### config.mk
export PLATFORM = asap7
export DESIGN_NAME = fetch_ctrl_flat
export DESIGN_NICKNAME = d
export VERILOG_FILES = /design/src/rtl/fetch_pkg.sv /design/src/rtl/fetch_if.sv /design/src/rtl/fetch_fifo.sv /design/src/rtl/fetch_ctrl.sv /design/src/flat_wrapper.sv
export SDC_FILE = /design/constraint.sdc
export NUM_CORES = 1
export LEC_CHECK = 0
export ABC_AREA = 1
export BUFFER_PORTS_ARGS = -buffer_cell BUFx2_ASAP7_75t_R
export CAP_MARGIN = 20
export CORE_MARGIN = 1.5
export CORE_UTILIZATION = 35
export CORNER = TC
export DETAILED_ROUTE_END_ITERATION = 12
export GPL_TIMING_DRIVEN = 1
export SLEW_MARGIN = 20
export SYNTH_ARGS = -nofsm -noshare
export SYNTH_HDL_FRONTEND = slang
export SYNTH_SLANG_ARGS = --single-unit
### constraint.sdc
# times in ps, capacitances in fF
create_clock -name i_clk -period 1660 [get_ports i_clk]
set_clock_uncertainty 10 [all_clocks]
set_input_delay 0 -clock i_clk [delete_from_list [all_inputs] [get_ports i_clk]]
set_output_delay 0 -clock i_clk [all_outputs]
set_load 5 [all_outputs]
### src/rtl/fetch_pkg.sv
// Shared types and constants for the instruction fetch unit.
package fetch_pkg;

    typedef enum logic [1:0] {
        IDLE,
        REQ,
        WAIT,
        SQUASH
    } fetch_state_t;

    typedef enum logic [1:0] {
        REDIR_NONE,
        REDIR_TRAP,
        REDIR_BR,
        REDIR_JUMP
    } redir_t;

    localparam logic [31:0] INST_NOP = 32'h00000013;
    localparam logic [2:0]  PC_STEP  = 3'd4;

    typedef struct packed {
        logic [31:0] pc;
        logic [31:0] inst;
    } fetch_entry_t;

    // Trap outranks branch, branch outranks jump.
    function automatic redir_t redir_cause(
        input logic trap,
        input logic br,
        input logic jump
    );
        redir_t c;
        c = REDIR_NONE;
        if (trap)
            c = REDIR_TRAP;
        else if (br)
            c = REDIR_BR;
        else if (jump)
            c = REDIR_JUMP;
        return c;
    endfunction

endpackage

### src/rtl/fetch_if.sv
// Instruction memory req/gnt/rvalid bus between fetch and imem.
interface fetch_if;

    logic        imem_req;
    logic [31:0] imem_addr;
    logic        imem_gnt;
    logic        imem_rvalid;
    logic [31:0] imem_rdata;

    modport master (
        output imem_req,
        output imem_addr,
        input  imem_gnt,
        input  imem_rvalid,
        input  imem_rdata
    );

    modport slave (
        input  imem_req,
        input  imem_addr,
        output imem_gnt,
        output imem_rvalid,
        output imem_rdata
    );

endinterface

### src/rtl/fetch_fifo.sv
// Small {pc, inst} buffer between fetch and decode.
module fetch_fifo
    import fetch_pkg::*;
#(
    parameter int DEPTH = 2
) (
    input  logic                       i_clk,
    input  logic                       i_rst,
    input  logic                       i_clear,
    input  logic                       i_push,
    input  fetch_entry_t               i_din,
    input  logic                       i_pop,
    output fetch_entry_t               o_head,
    output logic                       o_valid,
    output logic [$clog2(DEPTH+1)-1:0] o_count
);

    localparam int AW = (DEPTH > 1) ? $clog2(DEPTH) : 1;
    localparam int CW = $clog2(DEPTH + 1);

    fetch_entry_t    mem [DEPTH];
    logic [AW-1:0]   rd_ptr;
    logic [AW-1:0]   wr_ptr;
    logic [CW-1:0]   count;
    logic            do_push;
    logic            do_pop;

    assign do_pop  = i_pop && (count != '0);
    assign do_push = i_push && ((count != CW'(DEPTH)) || do_pop);

    function automatic logic [AW-1:0] wrap_inc(input logic [AW-1:0] p);
        return (p == AW'(DEPTH - 1)) ? '0 : p + 1'b1;
    endfunction

    always_ff @(posedge i_clk or posedge i_rst) begin
        if (i_rst) begin
            rd_ptr <= '0;
            wr_ptr <= '0;
            count  <= '0;
            for (int i = 0; i < DEPTH; i++)
                mem[i] <= '0;
        end else if (i_clear) begin
            rd_ptr <= '0;
            wr_ptr <= '0;
            count  <= '0;
        end else begin
            if (do_push) begin
                mem[wr_ptr] <= i_din;
                wr_ptr      <= wrap_inc(wr_ptr);
            end
            if (do_pop)
                rd_ptr <= wrap_inc(rd_ptr);
            count <= count + CW'(do_push) - CW'(do_pop);
        end
    end

    assign o_head  = mem[rd_ptr];
    assign o_valid = (count != '0);
    assign o_count = count;

endmodule

### src/rtl/fetch_ctrl.sv
// Fetch sequencer: pc, redirect arbitration, outstanding/stale tracking.
module fetch_ctrl
    import fetch_pkg::*;
#(
    parameter logic [31:0] RESET_ADDR = 32'h00000000,
    parameter int          FIFO_DEPTH = 2
) (
    input  logic        i_clk,
    input  logic        i_rst,
    input  logic        i_trap,
    input  logic [31:0] i_trap_target,
    input  logic        i_br_taken,
    input  logic [31:0] i_br_target,
    input  logic        i_jump,
    input  logic [31:0] i_jump_target,
    input  logic        i_halt,
    fetch_if.master     imem,
    output logic        o_inst_valid,
    output logic [31:0] o_inst,
    output logic [31:0] o_inst_pc,
    input  logic        i_id_ready,
    output logic        o_flush,
    output logic        o_misalign
);

    localparam int CW = $clog2(FIFO_DEPTH + 1);

    fetch_state_t  state;
    fetch_state_t  state_n;
    fetch_state_t  issue_st;
    redir_t        cause;
    logic          redirect;
    logic [31:0]   target;
    logic [31:0]   pc;
    logic [31:0]   resp_pc;
    logic [CW-1:0] outst;
    logic [CW-1:0] outst_n;
    logic [CW-1:0] drop;
    logic [CW-1:0] drop_n;
    logic [CW-1:0] buf_cnt;
    logic [CW-1:0] buf_n;
    logic [CW:0]   credit_sum;
    logic          credit_ok;
    logic          fire;
    logic          rv_acc;
    logic          push;
    logic          pop;
    logic          head_valid;
    fetch_entry_t  head;
    fetch_entry_t  din;

    assign cause    = redir_cause(i_trap, i_br_taken, i_jump);
    assign redirect = (cause != REDIR_NONE);

    always_comb begin
        target = pc;
        unique case (cause)
            REDIR_TRAP: target = i_trap_target;
            REDIR_BR:   target = i_br_target;
            REDIR_JUMP: target = i_jump_target;
            default:    target = pc;
        endcase
    end

    // Responses return in order, so stale ones always precede live ones.
    assign fire   = (state == REQ) && imem.imem_gnt;
    assign rv_acc = imem.imem_rvalid && (outst != '0);
    assign push   = rv_acc && (drop == '0) && !redirect;
    assign pop    = head_valid && i_id_ready;

    assign outst_n = outst + CW'(fire) - CW'(rv_acc);
    assign buf_n   = redirect ? '0
                   : buf_cnt + CW'(push) - CW'(pop);
    assign drop_n  = redirect ? outst_n
                   : drop - CW'(rv_acc && (drop != '0));

    assign credit_sum = {1'b0, buf_n} + {1'b0, outst_n};
    assign credit_ok  = credit_sum < (CW+1)'(FIFO_DEPTH);

    assign din.pc   = resp_pc;
    assign din.inst = imem.imem_rdata;

    fetch_fifo #(
        .DEPTH (FIFO_DEPTH)
    ) u_fifo (
        .i_clk   (i_clk),
        .i_rst   (i_rst),
        .i_clear (redirect),
        .i_push  (push),
        .i_din   (din),
        .i_pop   (pop),
        .o_head  (head),
        .o_valid (head_valid),
        .o_count (buf_cnt)
    );

    always_ff @(posedge i_clk or posedge i_rst) begin
        if (i_rst)
            state <= IDLE;
        else
            state <= state_n;
    end

    always_comb begin
        state_n  = state;
        issue_st = IDLE;
        if (credit_ok && !i_halt)
            issue_st = REQ;
        else if (outst_n != '0)
            issue_st = WAIT;
        if (redirect) begin
            if (state == REQ && !fire && !i_halt)
                state_n = REQ;
            else if (outst_n != '0)
                state_n = SQUASH;
            else
                state_n = issue_st;
        end else begin
            unique case (state)
                REQ:     state_n = fire ? issue_st : REQ;
                SQUASH:  state_n = (drop_n == '0) ? issue_st : SQUASH;
                default: state_n = issue_st;
            endcase
        end
    end

    always_ff @(posedge i_clk or posedge i_rst) begin
        if (i_rst) begin
            pc      <= RESET_ADDR;
            resp_pc <= RESET_ADDR;
            outst   <= '0;
            drop    <= '0;
        end else begin
            outst <= outst_n;
            drop  <= drop_n;
            if (redirect) begin
                pc      <= {target[31:2], 2'b00};
                resp_pc <= {target[31:2], 2'b00};
            end else begin
                if (fire)
                    pc <= pc + 32'(PC_STEP);
                if (push)
                    resp_pc <= resp_pc + 32'(PC_STEP);
            end
        end
    end

    always_comb begin
        imem.imem_req  = (state == REQ);
        imem.imem_addr = pc;
        o_inst_valid   = head_valid;
        o_inst         = head.inst;
        o_inst_pc      = head.pc;
        o_flush        = redirect;
        o_misalign     = redirect && (target[1:0] != 2'b00);
    end

endmodule

### src/flat_wrapper.sv
// flat-port wrapper written by rule: the top's interface ports become plain ports
module fetch_ctrl_flat import fetch_pkg::*;
#(
    parameter logic [31:0] RESET_ADDR = 32'h00000000,
    parameter int          FIFO_DEPTH = 2
)
  (i_clk, i_rst, i_trap, i_trap_target, i_br_taken, i_br_target, i_jump, i_jump_target, i_halt, o_inst_valid, o_inst, o_inst_pc, i_id_ready, o_flush, o_misalign, imem_imem_req, imem_imem_addr, imem_imem_gnt, imem_imem_rvalid, imem_imem_rdata);
  fetch_if imem_i ();
  input  logic i_clk;
  input  logic i_rst;
  input  logic i_trap;
  input  logic [31:0] i_trap_target;
  input  logic i_br_taken;
  input  logic [31:0] i_br_target;
  input  logic i_jump;
  input  logic [31:0] i_jump_target;
  input  logic i_halt;
  output logic o_inst_valid;
  output logic [31:0] o_inst;
  output logic [31:0] o_inst_pc;
  input  logic i_id_ready;
  output logic o_flush;
  output logic o_misalign;
  output wire logic [$bits(imem_i.imem_req)-1:0] imem_imem_req;
  output wire logic [$bits(imem_i.imem_addr)-1:0] imem_imem_addr;
  input wire logic [$bits(imem_i.imem_gnt)-1:0] imem_imem_gnt;
  input wire logic [$bits(imem_i.imem_rvalid)-1:0] imem_imem_rvalid;
  input wire logic [$bits(imem_i.imem_rdata)-1:0] imem_imem_rdata;
  assign imem_imem_req = imem_i.imem_req;
  assign imem_imem_addr = imem_i.imem_addr;
  assign imem_i.imem_gnt = imem_imem_gnt;
  assign imem_i.imem_rvalid = imem_imem_rvalid;
  assign imem_i.imem_rdata = imem_imem_rdata;
  fetch_ctrl #(.RESET_ADDR(RESET_ADDR), .FIFO_DEPTH(FIFO_DEPTH)) u_core (.i_clk(i_clk), .i_rst(i_rst), .i_trap(i_trap), .i_trap_target(i_trap_target), .i_br_taken(i_br_taken), .i_br_target(i_br_target), .i_jump(i_jump), .i_jump_target(i_jump_target), .i_halt(i_halt), .imem(imem_i), .o_inst_valid(o_inst_valid), .o_inst(o_inst), .o_inst_pc(o_inst_pc), .i_id_ready(i_id_ready), .o_flush(o_flush), .o_misalign(o_misalign));
endmodule
==> reports/metrics.csv, run 1 <==
metric,value,unit
post-layout util,0.481,
synthesized area,170,sq um
crit end category,register,
Worst EP required,1705,ps
chip width,25.1,microns
wire per inst,1.98,microns
number of distinct library cells after synthesis,41,
GRT Total Usage,0.0854,
die area,628,sq um
FP Rows,81,
Root Buffer,BUFx8,
DRC,0,
Synth Warn #,1,
fill count,2463,
HP Start,i_id_ready,
Nets,2179,
"reg-to-reg slack, setup",1201,ps
Initial Util,0.354,
Area Growth Syn to Fin,36.1,%
Vias/cell,6.40,
total CTS buffers,17,
DR pass1 iterations,4,
Synth Register Bits,194,
"Slew Viols, Final",0,
final wirelength,4390,microns
ys async rst share,1.00,
RSZ-0062 raised after global routing,no,
actual slew at the worst max-slew pin,233,ps
largest net degree at the start of global routing,125,
number of global-route vias before repair,13090,
crit path max fanout,67,
Vias,14199,
Clock Pin Slew Worst Setup and Hold Paths,14,ps
Port Buffers,232,
Slew headroom,0.271,
I/O pins,237,
dpl hpwl,2970,microns
min Tclk post-route,529,ps
Hold/Removal Path Class,in -> reg,
fraction of layout cells with a size suffix above 1,0.426,
Max Cap Viol,0,
Layout Cells excl Fill,2217,
Mean Syn Cell Area,0.134,sq um
die height,25.1,microns
fin crit share,0.319,
ANT cells,0,
final hold violation count,0,
Longest Clk Path Bufs,2,
post-route ant nets,0,
worst hold slack,0.533,ps
critical path class,in -> reg,
P_leak,186,nW
# setup viols final,0,
CP startpoint,i_trap,
Inst Count DP,1786,
P per Cell Area,2340,nW/um^2
CP Launch Type,input pin,
DRT iter0 DRCs,239,
H-tree lvl count,4,
Final TNS setup,0,ps
later-pin clock latency in the skew report,84,ps
sequential element share of the synthesized area,0.432,
dominant synthesized flop cell,DFFASRHQNx1,
outcome,"finished, final reports clean",
worst path arrival time,574,ps
CTS tree,done,
Placer Congestion,0.542,
global-route wire length before repair,6840,microns
reg2reg start,u_core.outst[0],
Sink Count,194,
worst IR drop on VDD,1.73,mV
total global routing overflow,0,
Core ar.,482,sq um
Cells after Synth,1270,
FMAX,1890,MHz
==> cells by family after synthesis <==
group / share of synthesized area
AOI/OAI and AO/OA: 0.257
xor gates and xnor gates: 0.00565
buffers and inverters: 0.0896
DFF: 0.432
other: 0.000514
and+or+nand+nor: 0.216
==> per-stage QoR <==
| stage | cell area [sq um] | total power [mW] | setup WS [ps] |
|---|---|---|---|
| detailed placement | 193 | 0.382 | 986 |
| floorplan | 179 | 0.337 | 1119 |
| global route | 232 | 0.561 | 1112 |
| CTS | 227 | 0.543 | 1057 |
| global placement | 193 | 0.381 | 1000 |
| finish | 232 | 0.541 | 1131 |
==> critical path: stages <==
cell and delay, ps:
BUFx2 57, NOR2x2 71, NAND2x2 28, INVx2 76, NAND2x2 57, NOR2x2 31
NAND2x2 45, BUFx3 98, AO21x2 50
==> final timing paths <==
check | to | cells after the start
setup / recovery | u_core.u_fifo.mem[114] | 9
hold / removal | u_core.u_fifo.wr_ptr | 7
setup reg to reg | u_core.u_fifo.mem[114] | 8
hold reg to reg | u_core.resp_pc[20] | 1
max in group asynchronous | u_core.imem.imem_addr[31] | 9
min in group asynchronous | u_core.u_fifo.mem[122] | 8
==> final cells by class <==
| class | count | area (sq um) | share of cell area |
|---|---|---|---|
| Multi-Input combinational cell | 831 | 81.4 | 0.351 |
| Sequential cell | 194 | 73.5 | 0.317 |
| Timing Repair Buffer | 638 | 48.7 | 0.210 |
| Tie cell | 198 | 8.66 | 0.0374 |
| Inverter | 162 | 7.30 | 0.0315 |
| Clock buffer | 20 | 5.76 | 0.0249 |
| Tap cell | 162 | 4.72 | 0.0204 |
| Clock inverter | 12 | 1.59 | 0.00686 |
==> synth_stat cells, types with 2 or more instances <==
cell,count,area [sq um]
BUFx2,51,3.72
OA211x2,6,0.700
NOR3x1,2,0.321
NAND2x2,7,1.02
NOR2x2,8,1.17
AO221x1,3,0.437
NAND3x1,6,0.962
BUFx12f,5,1.31
OR4x1,5,0.510
AOI22x1,14,2.04
AO22x1,3,0.394
INVx1,153,6.69
AO32x1,24,2.80
BUFx3,8,0.700
AOI21x1,59,6.88
BUFx6f,10,1.46
NOR2x1,158,13.8
AO21x2,11,1.12
AND3x1,35,3.06
OA21x2,111,11.3
NAND2x1,116,10.1
OR3x1,15,1.31
XOR2x2,6,0.962
DFFASRHQNx1,194,73.5
OAI21x1,31,3.62
AND2x2,41,3.59
INVx2,7,0.408
BUFx4f,7,0.816
AO21x1,161,14.1
AND5x1,2,0.233
==> per-layer routing <==
layer	part of all wire	track usage	wire, microns	vias up
M4	0.14	0.0448	594	104
M6	0	0	0	0
M2	0.38	0.194	1660	7753
M7	0	0	0	-
M1	-	-	-	5506
M5	0.024	0.0175	104	0
M3	0.46	0.164	2030	836
==> registers in the layout (all words and copies together) (netlist names) <==
register               flops
u_core.drop                2
u_core.imem.imem_addr     30
u_core.outst               2
u_core.resp_pc            30
u_core.state               2
u_core.u_fifo.mem        124
u_core.u_fifo.o_count      2
u_core.u_fifo.rd_ptr       1
u_core.u_fifo.wr_ptr       1
==> where the power goes <==
group | total [mW] | internal (mW) | switching [mW]
Clock | 0.138 | 0.0773 | 0.0610
Combinational | 0.220 | 0.0996 | 0.120
Sequential | 0.183 | 0.161 | 0.0226
Total | 0.541 | 0.337 | 0.204
==> placed cells by master, fill, tap and decap left out, types with 4 or more instances in the layout <==
| master | netlist | final |
|---|---|---|
| AND2x2 | 41 | 41 |
| AND3x1 | 35 | 35 |
| AO21x1 | 161 | 161 |
| AO21x2 | 11 | 11 |
| AO32x1 | 24 | 24 |
| AOI21x1 | 59 | 59 |
| AOI22x1 | 14 | 14 |
| BUFx16f | 0 | 16 |
| BUFx2 | 51 | 625 |
| BUFx24 | 0 | 4 |
| BUFx3 | 8 | 4 |
| DFFASRHQNx1 | 194 | 194 |
| INVx1 | 153 | 152 |
| INVx2 | 7 | 7 |
| INVx3 | 1 | 5 |
| INVx4 | 1 | 4 |
| NAND2x1 | 116 | 116 |
| NAND2x2 | 7 | 7 |
| NAND3x1 | 6 | 6 |
| NOR2x1 | 158 | 158 |
| NOR2x2 | 8 | 8 |
| OA211x2 | 6 | 6 |
| OA21x2 | 111 | 111 |
| OAI21x1 | 31 | 31 |
| OR3x1 | 15 | 15 |
| OR4x1 | 5 | 5 |
| TIEHIx1 | 1 | 194 |
| TIELOx1 | 1 | 4 |
| XOR2x2 | 6 | 6 |
==> timing repair <==
| action | 4_1_cts | 5_1_grt |
|---|---|---|
| setup buffers | 0 | 0 |
| hold endpoints to repair | 219 | 23 |
| hold buffers | 364 | 29 |
Power figures use the tool's default switching activity.
==> run 2, diff against run 1 <==
Settings changed: ABC_AREA 1 to 0.
Clock period 1660 ps to 530 ps, I/O delays scaled along.
==> reports/metrics.csv, run 2 <==
metric,value,unit,change
outcome,"finished, final reports clean",,unchanged
"commonest cells after routing, fill and taps aside","601 x BUFx2, 194 x DFFASRHQNx1, 194 x TIEHIx1, 185 x OA21x2, 156 x NAND2x1",,"was 625 x BUFx2, 194 x DFFASRHQNx1, 194 x TIEHIx1, 161 x AO21x1, 158 x NOR2x1"
HP Start,i_trap,,was i_id_ready
CP cell instances,OR5x1 > OR4x1 > OR4x1 > OR4x1 > OA211x2 > BUFx2 > OAI22x1 > BUFx2,,was BUFx2 > NOR2x2 > NAND2x2 > INVx2 > NAND2x2 > NOR2x2 > NAND2x2 > BUFx3 > AO21x2
Longest Clk Path Bufs,2,,unchanged
most common cell in the synthesized netlist,DFFASRHQNx1,,unchanged
ys async rst share,1.00,,unchanged
fill count,2436,,was 2463
R2R depth,8,,unchanged
r2r endpoint,u_core.resp_pc[26],,was u_core.u_fifo.mem[114]
Crit path max-delay family,simple AND/OR/NAND/NOR gates,,was buffers and inverters
Port Buffers,232,,unchanged
sequential element share of the synthesized area,0.440,,was 0.432
largest register by flop count,u_core.u_fifo.mem,,unchanged
# setup viols final,0,,unchanged
CP Launch Type,register,,was input pin
chip width,24.8,microns,was 25.1 microns
DR pass1 iterations,5,,was 4
Placer Congestion,0.558,,was 0.542
largest net degree at the start of global routing,125,,unchanged
Slew headroom,0.371,,was 0.271
I/O pins,237,,unchanged
Area Growth Syn to Fin,36.0,%,was 36.1%
H-tree lvl count,4,,unchanged
worst IR drop on VDD,5.58,mV,was 1.73 mV
Synth Warn #,1,,unchanged
final hold violation count,0,,unchanged
max reg flops,124,,unchanged
crit path buf inv count,2,,was 3
"commonest non-fill, non-tap cell in the layout",BUFx2,,unchanged
min Tclk post-route,476,ps,
ANT cells,0,,unchanged
actual slew at the worst max-slew pin,201,ps,was 233 ps
CP max stage delay,85,ps,was 98 ps
number of distinct library cells after synthesis,30,,was 41
die height,24.8,microns,was 25.1 microns
dpl hpwl,2950,microns,was 2970 microns
Root Buffer,BUFx8,,unchanged
later-pin clock latency in the skew report,82,ps,was 84 ps
Mean Syn Cell Area,0.138,sq um,was 0.134 sq um
Commonest cells post-synth,"194 x DFFASRHQNx1, 185 x OA21x2, 156 x NAND2x1",,"was 194 x DFFASRHQNx1, 161 x AO21x1, 158 x NOR2x1"
Hold/Removal Path Class,in -> reg,,unchanged
total CTS buffers,17,,unchanged
die area,617,sq um,was 628 sq um
CP startpoint,u_core.resp_pc[3],,was i_trap
Nets,2092,,was 2179
CTS tree,done,,unchanged
Worst Hold End,u_core.resp_pc[27],,was u_core.u_fifo.wr_ptr
worst path arrival time,526,ps,was 574 ps
reg2reg start,u_core.resp_pc[3],,was u_core.outst[0]
Cells after Synth,1212,,was 1270
Core ar.,471,sq um,was 482 sq um
post-route ant nets,0,,unchanged
dpl ws,93.7,ps,was 986 ps
Hold Path Depth,6,,was 7
fin crit share,0.897,,
cell taking the most area after synthesis,DFFASRHQNx1,,unchanged
Pwr Total,1.67,mW,was 0.541 mW
"reg-to-reg slack, setup",54,ps,was 1201 ps
Layout Cells excl Fill,2128,,was 2217
DRT iter0 DRCs,243,,was 239
dominant synthesized flop cell,DFFASRHQNx1,,unchanged
Synth Register Bits,194,,unchanged
FMAX,2100,MHz,
critical path class,reg -> reg,,was in -> reg
final wirelength,4360,microns,was 4390 microns
Vias,14018,,was 14199
Inst Count DP,1725,,was 1786
crit path max fanout,14,,was 67
global-route wire length before repair,6810,microns,was 6840 microns
fin worst setup slack,54.4,ps,was 1131 ps
Worst EP required,580,ps,was 1705 ps
synthesized area,167,sq um,was 170 sq um
P_leak,179,nW,was 186 nW
Vias/cell,6.59,,was 6.40
FP Rows,80,,was 81
total global routing overflow,0,,unchanged
number of global-route vias before repair,12949,,was 13090
"Slew Viols, Final",0,,unchanged
Sink Count,194,,unchanged
P per Cell Area,7350,nW/um^2,was 2340 nW/um^2
RSZ-0062 raised after global routing,no,,unchanged
buffer count from post-CTS setup fixing,0,,unchanged
Crit path top cell by count,OR4x1,,was NAND2x2
synth top area cells,"DFFASRHQNx1 44%, OA21x2 11%, NAND2x1 8.2%, BUFx2 3.9%, OAI21x1 3.7%",,"was DFFASRHQNx1 43%, AO21x1 8.3%, NOR2x1 8.1%, OA21x2 6.7%, NAND2x1 6.0%"
crit end category,register,,unchanged
Final TNS setup,0,ps,unchanged
Max Cap Viol,0,,unchanged
GRT Total Usage,0.0841,,was 0.0854
Hold Buf Count CTS,353,,was 364
area share of the largest cell type after synthesis,0.440,,was 0.432
Initial Util,0.355,,was 0.354
DRC,0,,unchanged
Clock Pin Slew Worst Setup and Hold Paths,15,ps,was 14 ps
Crit-path slowest cell,OR4x1,,was BUFx3
fraction of layout cells with a size suffix above 1,0.480,,was 0.426
wire per inst,2.05,microns,was 1.98 microns
## run 2: changes by cell type after synthesis, sizes merged, moves of 23 or more
cell   previous run  this run
OA21            111       185
OR2               1        51
AO32             24         0
AO21            172        70
NAND2           123       156
NOR2            166        12
OR3              16        39
INV             162       118
## run 2: cell type report
class	count	area (sq um)	area share
tie	198	8.66	0.0381
tap	160	4.67	0.0205
clock buffer	19	5.55	0.0245
clock inverter	13	1.28	0.00565
multi-input combinational	805	81.4	0.358
sequential	194	73.5	0.324
timing repair buffer	621	46.8	0.206
inverter	118	5.22	0.0230
## run 2: metal layers
layer	global-route usage	wire length, microns	vias up
M2	0.194	1690	7763
M5	0.0157	81	0
M1	-	-	5417
M4	0.0411	522	96
M3	0.162	2070	742
M7	0	0	-
M6	0	0	0
## run 2: cell families (layout without fill, tap and decap cells)
group	count (synthesis)	in the layout	share of synthesized area
AOI/OAI and AO/OA	429	429	0.284
other	2	198	0.000524
and+or+nand+nor	372	372	0.200
DFF	194	194	0.440
xor gates and xnor gates	4	4	0.00384
buffers and inverters	211	771	0.0722
## run 2: how the worst max path moves through the flow
| stage | end | slack, ps | cells after the start |
|---|---|---|---|
| after global placement | u_core.resp_pc[30] | 99 | 6 |
| final | u_core.resp_pc[26] | 54 | 8 |
| after detailed placement | u_core.resp_pc[30] | 94 | 6 |
| after floorplan | u_core.resp_pc[22] | 144 | 7 |
| after CTS | u_core.resp_pc[26] | 55 | 8 |
| after global routing | u_core.resp_pc[26] | 45 | 8 |
## run 2: stage by stage
stage	hold slack, ps	instance area (sq um)	utilization
after global placement	18.6	192	0.408
after global routing	0.852	227	0.482
after floorplan	0.673	176	-
after CTS	-38.6	225	0.478
final	0.892	227	0.482
after detailed placement	18.7	192	0.408
## run 2: worst min-delay path, stage by stage
cell and delay (ps):
BUFx2 15, INVx1 8, AND3x1 29, NAND2x1 23
AOI22x1 10, BUFx2 18
## run 2: power by group
part,internal [mW],switching [mW]
Combinational,0.328,0.346
Sequential,0.475,0.0941
Clock,0.235,0.191
Total,1.04,0.631
==> run 3, diff against run 2 <==
Settings changed: CORE_UTILIZATION 35 to 30.
==> reports/metrics.csv, run 3 (synthesized netlist as in run 2, its figures left out) <==
metric,value,unit,change
Area Growth Syn to Fin,37.0,%,was 36.0%
crit path buf inv count,2,,unchanged
Nets,2106,,was 2092
Placer Congestion,0.574,,was 0.558
number of global-route vias before repair,12895,,was 12949
Root Buffer,BUFx8,,unchanged
"Slew Viols, Final",0,,unchanged
I/O pins,237,,unchanged
DRT iter0 DRCs,190,,was 243
fin crit share,0.896,,was 0.897
M4 WL post-DR,587,microns,was 522 microns
Clock Pin Slew Worst Setup and Hold Paths,16,ps,was 15 ps
Initial Util,0.306,,was 0.355
P per Cell Area,7360,nW/um^2,was 7350 nW/um^2
DRC,0,,unchanged
total CTS buffers,17,,unchanged
Inst Count DP,1738,,was 1725
Core ar.,547,sq um,was 471 sq um
Vias/cell,6.54,,was 6.59
DR pass1 iterations,4,,was 5
later-pin clock latency in the skew report,84,ps,was 82 ps
Sequential Area,73.5,sq um,unchanged
Slew headroom,0.363,,was 0.371
CP Launch Type,register,,unchanged
fin worst setup slack,55.1,ps,was 54.4 ps
Multi-input gate area,81.4,sq um,unchanged
CTS tree,done,,unchanged
largest net degree at the start of global routing,83,,was 125
Port Buffers,232,,unchanged
die area,707,sq um,was 617 sq um
largest register by flop count,u_core.u_fifo.mem,,unchanged
"commonest cells after routing, fill and taps aside","613 x BUFx2, 194 x DFFASRHQNx1, 194 x TIEHIx1, 185 x OA21x2, 156 x NAND2x1",,"was 601 x BUFx2, 194 x DFFASRHQNx1, 194 x TIEHIx1, 185 x OA21x2, 156 x NAND2x1"
GRT Total Usage,0.0750,,was 0.0841
M2 WL,1670,microns,was 1690 microns
Vias,14078,,was 14018
global-route wire length before repair,6830,microns,was 6810 microns
P_leak,178,nW,was 179 nW
critical path class,reg -> reg,,unchanged
"commonest non-fill, non-tap cell in the layout",BUFx2,,unchanged
fraction of layout cells with a size suffix above 1,0.484,,was 0.480
Crit path max-delay family,simple AND/OR/NAND/NOR gates,,unchanged
final wirelength,4400,microns,was 4360 microns
FP Rows,86,,was 80
crit path max fanout,14,,unchanged
Hold Path Depth,6,,unchanged
Max Cap Viol,0,,unchanged
Sink Count,194,,unchanged
total global routing overflow,0,,unchanged
fill count,2683,,was 2436
H-tree lvl count,4,,unchanged
worst IR drop on VDD,2.80,mV,was 5.58 mV
actual slew at the worst max-slew pin,204,ps,was 201 ps
Crit path top cell by count,OR4x1,,unchanged
chip width,26.6,microns,was 24.8 microns
outcome,"finished, final reports clean",,unchanged
worst path arrival time,527,ps,was 526 ps
FMAX,2110,MHz,was 2100 MHz
dpl ws,96.3,ps,was 93.7 ps
CP max stage delay,84,ps,was 85 ps
min Tclk post-route,475,ps,was 476 ps
wire per inst,2.04,microns,was 2.05 microns
Worst EP required,582,ps,was 580 ps
final instance area,229,sq um,was 227 sq um
# setup viols final,0,,unchanged
post-route ant nets,0,,unchanged
RSZ-0062 raised after global routing,no,,unchanged
max reg flops,124,,unchanged
Crit path depth,8,,unchanged
Layout Cells excl Fill,2154,,was 2128
crit end category,register,,unchanged
Final TNS setup,0,ps,unchanged
dpl hpwl,3040,microns,was 2950 microns
ANT cells,0,,unchanged
Longest Clk Path Bufs,2,,unchanged
CP cell instances,OR5x1 > OR4x1 > OR4x1 > OR4x1 > OA211x2 > BUFx2 > OAI22x1 > BUFx2,,unchanged
Post-DP Area,193,sq um,was 192 sq um
Crit-path slowest cell,OR4x1,,unchanged
final hold violation count,0,,unchanged
die height,26.6,microns,was 24.8 microns
worst hold slack,3.51,ps,was 0.892 ps
R2R depth,8,,unchanged
WL M3,2060,microns,was 2070 microns
Hold/Removal Path Class,in -> reg,,unchanged
## run 3: cell types whose count changed in the layout (fill, tap and decap cells not counted), sizes merged
cell     delta
CKINVDC     +5
BUF        +12
INV         -3
## run 3: worst reg2reg max path, stage delays in order (launching register included)
cell	delay [ps]
DFFASRHQNx1	83
OR5x1	67
OR4x1	62
OR4x1	85
OR4x1	52
OA211x2	37
BUFx2	20
OAI22x1	13
BUFx2	25
## run 3: cell type report
type / instances / share of cell area
clock buffers: 17 / 0.0232
clock inverters: 15 / 0.0119
inverters: 118 / 0.0228
multi-input cells: 805 / 0.355
flip-flops and latches: 194 / 0.321
well taps: 172 / 0.0219
tie cells: 198 / 0.0378
repair buffers: 635 / 0.206
## run 3: per-stage QoR
stage,total power [mW],utilization
after floorplan,1.03,-
after global placement,1.17,0.352
after detailed placement,1.17,0.352
after CTS,1.69,0.415
after global routing,1.75,0.419
final,1.69,0.419
## run 3: report_power, final
group	switching (mW)	internal, mW
sequential	0.0937	0.475
combinational	0.348	0.329
clock	0.205	0.234
total	0.647	1.04
## run 3: worst paths after layout
| kind | start | to | slack [ps] |
|---|---|---|---|
| max | u_core.resp_pc[3] | u_core.resp_pc[26] | 55 |
| min | i_jump_target[18] | u_core.resp_pc[18] | 4 |
| max reg2reg | u_core.resp_pc[3] | u_core.resp_pc[26] | 55 |
| min reg2reg | u_core.u_fifo.mem[114] | u_core.u_fifo.mem[114] | 48 |
| max in group asynchronous | i_rst | u_core.resp_pc[15] | 434 |
| min in group asynchronous | i_rst | u_core.u_fifo.mem[91] | 10 |
## run 3: metal layers
| layer | part of all wire | vias to the layer above | track usage |
|---|---|---|---|
| M2 | 0.38 | 7704 | 0.167 |
| M3 | 0.47 | 828 | 0.143 |
| M4 | 0.13 | 98 | 0.0450 |
| M6 | 0.00068 | 0 | 0 |
| M5 | 0.018 | 3 | 0.0131 |
| M7 | 0 | - | 0 |
| M1 | - | 5445 | - |
## run 3: timing repair
item / in CTS / in global routing
hold buffers: 358 / 24
setup buffers: 0 / 0
hold endpoints to repair: 214 / 15
